**config.mk**
```make
export PLATFORM = ihp-sg13g2
export DESIGN_NAME = full_adder_8bit
export DESIGN_NICKNAME = d
export VERILOG_FILES = /design/src/rtl/full_adder_8bit.sv
export SDC_FILE = /design/constraint.sdc
export NUM_CORES = 1
export LEC_CHECK = 0
export ABC_AREA = 1
export BUFFER_PORTS_ARGS = -buffer_cell sg13g2_buf_2
export CAP_MARGIN = 20
export CORE_AREA = 18 18 81 84
export CTS_BUF_LIST = sg13g2_buf_2 sg13g2_buf_4 sg13g2_buf_8
export CTS_CLUSTER_DIAMETER = 30
export CTS_CLUSTER_SIZE = 7
export DETAILED_ROUTE_END_ITERATION = 6
export DIE_AREA = 0 0 99 102
export GPL_TIMING_DRIVEN = 1
export HOLD_SLACK_MARGIN = 0.12
export PLACE_DENSITY_LB_ADDON = 0.25
export SYNTH_ARGS = -nofsm -noshare
export SYNTH_HDL_FRONTEND = slang
export SYNTH_SLANG_ARGS = --single-unit
```
**constraint.sdc**
```tcl
create_clock -name clk -period 0.9 [get_ports clk]
set_input_delay 0 -clock clk [delete_from_list [all_inputs] [get_ports clk]]
set_output_delay 0 -clock clk [all_outputs]
set_load 0.02 [all_outputs]
```
**src/rtl/full_adder_8bit.sv**
```systemverilog
// full_adder_8bit: 8-bit ripple-carry adder built from chained full-adder cells, optional 1-cycle output register.
// Define FULL_ADDER_8BIT_FLAGS_EN to add zero/neg/ovf result flags.
module full_adder_8bit #(
    parameter bit OUT_REG = 1'b1
) (
    input  logic       clk,
    input  logic       rst_n,
    input  logic       in_valid,
    input  logic [7:0] x,
    input  logic [7:0] y,
    input  logic       c_in,
    output logic [7:0] o,
    output logic       cout,
    output logic       out_valid
`ifdef FULL_ADDER_8BIT_FLAGS_EN
    ,
    output logic       zero,
    output logic       neg,
    output logic       ovf
`endif
);
`ifdef FULL_ADDER_8BIT_FLAGS_EN
    localparam int W = 12;
`else
    localparam int W = 9;
`endif
    logic [8:0]   c;
    logic [7:0]   s;
    logic [W-1:0] res;
    logic [W-1:0] res_out;
    assign c[0] = c_in;
    for (genvar i = 0; i < 8; i++) begin : g_cell
        assign s[i]   = x[i] ^ y[i] ^ c[i];
        assign c[i+1] = (x[i] & y[i]) | (c[i] & (x[i] ^ y[i]));
    end
    // Flags ride in the same word as sum/carry so they share timing and reset.
`ifdef FULL_ADDER_8BIT_FLAGS_EN
    assign res = {c[7] ^ c[8], s[7], s == 8'h00, c[8], s};
`else
    assign res = {c[8], s};
`endif
    if (OUT_REG) begin : g_reg
        logic [W-1:0] res_d, res_q;
        logic         valid_d, valid_q;
        always_comb begin
            res_d   = in_valid ? res : res_q;
            valid_d = in_valid;
        end
        always_ff @(posedge clk or negedge rst_n) begin
            if (!rst_n) begin
                res_q   <= '0;
                valid_q <= 1'b0;
            end else begin
                res_q   <= res_d;
                valid_q <= valid_d;
            end
        end
        assign res_out   = res_q;
        assign out_valid = valid_q;
    end else begin : g_comb
        assign res_out   = res;
        assign out_valid = in_valid;
    end
    assign {cout, o} = res_out[8:0];
`ifdef FULL_ADDER_8BIT_FLAGS_EN
    assign {ovf, neg, zero} = res_out[11:9];
`endif
endmodule

```
==> flow_summary_export.csv <==
group,metric,value,unit
run_status,status,"finished clean",
finish,n_fill_cell,270,
global_routing,metal3_usage,4.46,%
die,nWellTaps,0,
cts,cts.path.max_buffers,2,
worst_setup_path,end_kind,"flop",
placed_design,placed_cells,116,
route,via_per_inst,4.52,
route,wl,2130,um
finish,layoutNonFillerInstCount,124,
yosys,yosysWarnings,1,
placed_design,io_buffers,29,
global_routing,grt_max_degree,9,
worst_hold_path,hp-class,"in -> reg",
route,vias,560,
sta,finalHoldViolations,0,
finish,drive_gt1_share,37.1,%
global_routing,grt.metal2_usage,8.23,%
route,wl_per_cell,17.2,um
yosys,ys_types,15,
route,drc,0,
power,p_per_area,703,nW/um^2
yosys,synth_area_leaders,"dfrbpq_1 (44%), nand2_2 (12%), xnor2_1 (9.2%), xor2_1 (9.2%), a21oi_1 (6.5%)",
die,initial_utilization,27.6,%
sta,hold_ws,0.138,ns
die,io_pins,30,
global_routing,grt_most_used_layer,"Metal2",
yosys,yosys.area.top_type,"dfrbpq_1",
sta,setup_viol,0,
sta,rsz0062_at_grt,"yes",
finish,final_util,40.7,%
placed_design,gp_congestion,0.494,
die,dieArea,10100,um^2
flow_run,maxCapViolations,0,
sta,slew_headroom,94.7,%
worst_setup_path,cp-startpoint,"x[0]",
cts,cts.sinks,10,
route,drt_iter0_drc,22,
yosys,synthCells,72,
global_routing,grt_use_total,3.08,%
global_routing,grt_pass1_wl,3330,um
cts,cts_made_buffers,3,
cts,htree_levels,1,
route,dr.pass1.iters,4,
yosys,syn_nets,92,
die,core_area,4010,um^2
worst_setup_path,path_max_fanout,2,
worst_setup_path,cp-start-kind,"primary input",
worst_setup_path,crit_arrival,0.91,ns
global_routing,first_global_vias,589,
yosys,avgSynthCellArea,15.4,um^2
global_routing,antenna_found_initial,0,
worst_setup_path,required,0.94,ns
worst_setup_path,critical_path_class,"in -> reg",
global_routing,grt-ovfl-total,0,
cts,path_clk_slew,0.05,ns
finish,layout.nets,146,
yosys,synth_top_area_share,44.2,%
route,postRouteAntennaNets,0,
sta,worst_slew_pin_slew,0.133,ns
sta,report.final.slew_viol_count,0,
sta,fin_crit_sh,96.7,%
sta,drv_fanout,0,
worst_setup_path,rr_startpoint,"g_reg.res_q[8]$_DFFE_PN0P_",
power,leakagePower,0.157,uW
finish,area_delta_synth_final,47.1,%
cts,cts_tree,"built",
yosys,ys_seq_area_share,44.2,%
sta,period_minus_slack,0.870,ns
die,die_w,99,um
die,rows,17,
die,die_h,102,um
cts,clk_latency,0.15,ns
global_routing,grt_use_metal4,0,%
placed_design,dp_hpwl,1840,um
finish,diodes,0,
power,vdd_drop_max,3.25,mV
sta,clock_skew,0,ns
cts,root_buffer,"buf_2",
sta,fmax,1150,MHz
yosys,netlist_area,1110,um^2
yosys,synth-seq-cells,10,
worst_hold_path,hold_start,"x[6]",
## cells in the final DEF, fill, tap and decap left out
cell type and n:
buf_2 30, buf_1 17, nand2_2 12, nand2_1 10, dfrbpq_1 10, a21oi_1 8
xor2_1 7, xnor2_1 7, nor2_1 7, dlygate4sd3_1 4, inv_1 3, nand3_1 2
inv_2 1, nor2_2 1, o21ai_1 1, nor2b_1 1, a22oi_1 1, buf_8 1
buf_16 1
## synth_stat cells (all sizes together)
cell type,n
nor2b,1
nand2,22
nor2,8
xor2,7
inv,4
nand3,2
xnor2,7
buf,1
o21ai,1
dfrbpq,10
a22oi,1
a21oi,8
## worst max-delay path: stages
cell	delay, ns
buf_16	0.06
nor2_2	0.06
o21ai_1	0.08
nand2_1	0.05
nand2_2	0.05
nand2_2	0.03
nand2_2	0.06
nand2_2	0.04
nand2_2	0.05
nand2_2	0.03
nand2_2	0.06
nand2_2	0.04
nand2_2	0.07
nand2_2	0.05
nand2_2	0.05
nand2_2	0.03
nand3_1	0.07
nand2_1	0.04
## logic make-up (layout without fill, tap and decap cells)
group           Yosys count  in the layout  share of synthesized area, %
buf+inv                   5             57                          2.78
xor+xnor                 14             14                          18.3
simple gates             33             33                          26.4
compound gates           10             10                          8.34
flops                    10             10                          44.2
## worst paths after layout
check                      slack (ns)  cells after the start                         end
min in group asynchronous        0.43                      2  g_reg.res_q[3]$_DFFE_PN0P_
max in group asynchronous        0.27                      3  g_reg.res_q[8]$_DFFE_PN0P_
max reg2reg                      0.48                      2  g_reg.res_q[8]$_DFFE_PN0P_
min                              0.14                      5  g_reg.res_q[8]$_DFFE_PN0P_
min reg2reg                      0.30                      2  g_reg.res_q[4]$_DFFE_PN0P_
max                              0.03                     18  g_reg.res_q[7]$_DFFE_PN0P_
## power breakdown
| part | internal [uW] | switching (uW) | total (uW) |
|---|---|---|---|
| sequential | 670 | 21.0 | 691 |
| clock | 66.0 | 78.1 | 144 |
| combinational | 154 | 157 | 310 |
## through the flow
stage / worst slack (ns) / TNS [ns] / area [um^2] / total power [uW]
5_1_grt: -0.0672 / -0.137 / 1630 / 1210
6_report: 0.0297 / 0 / 1630 / 1150
3_3_place_gp: -0.114 / -0.308 / 1480 / 988
3_5_place_dp: -0.140 / -0.391 / 1480 / 993
4_1_cts: 0.0232 / 0 / 1570 / 1150
2_1_floorplan: -0.0197 / -0.0296 / 1110 / 857
## layer usage
layer | vias to the layer above | wire, um
Metal2 | 220 | 1330
Metal5 | - | 0
Metal4 | 0 | 0
Metal1 | 340 | -
Metal3 | 0 | 803
## flip-flops by register name, summed over array words and instances, names as in the netlist
name,cells
g_reg.res_q,9
out_valid,1
## final cells by class
class | instances | area (um^2) | area share, %
flip-flops and latches | 10 | 490 | 30.0
repair buffers | 50 | 503 | 30.8
inverters | 4 | 23.6 | 1.45
clock buffers | 3 | 27.2 | 1.67
multi-input cells | 57 | 588 | 36.0
## timing repair
action / CTS / global route
gates resized for setup: 0 / 3
setup buffers: 0 / 1
endpoints found under the setup margin: 0 / 3
hold buffers: 4 / 0
endpoints found under the hold margin: 8 / 0
(Power assumes the default switching activity.)
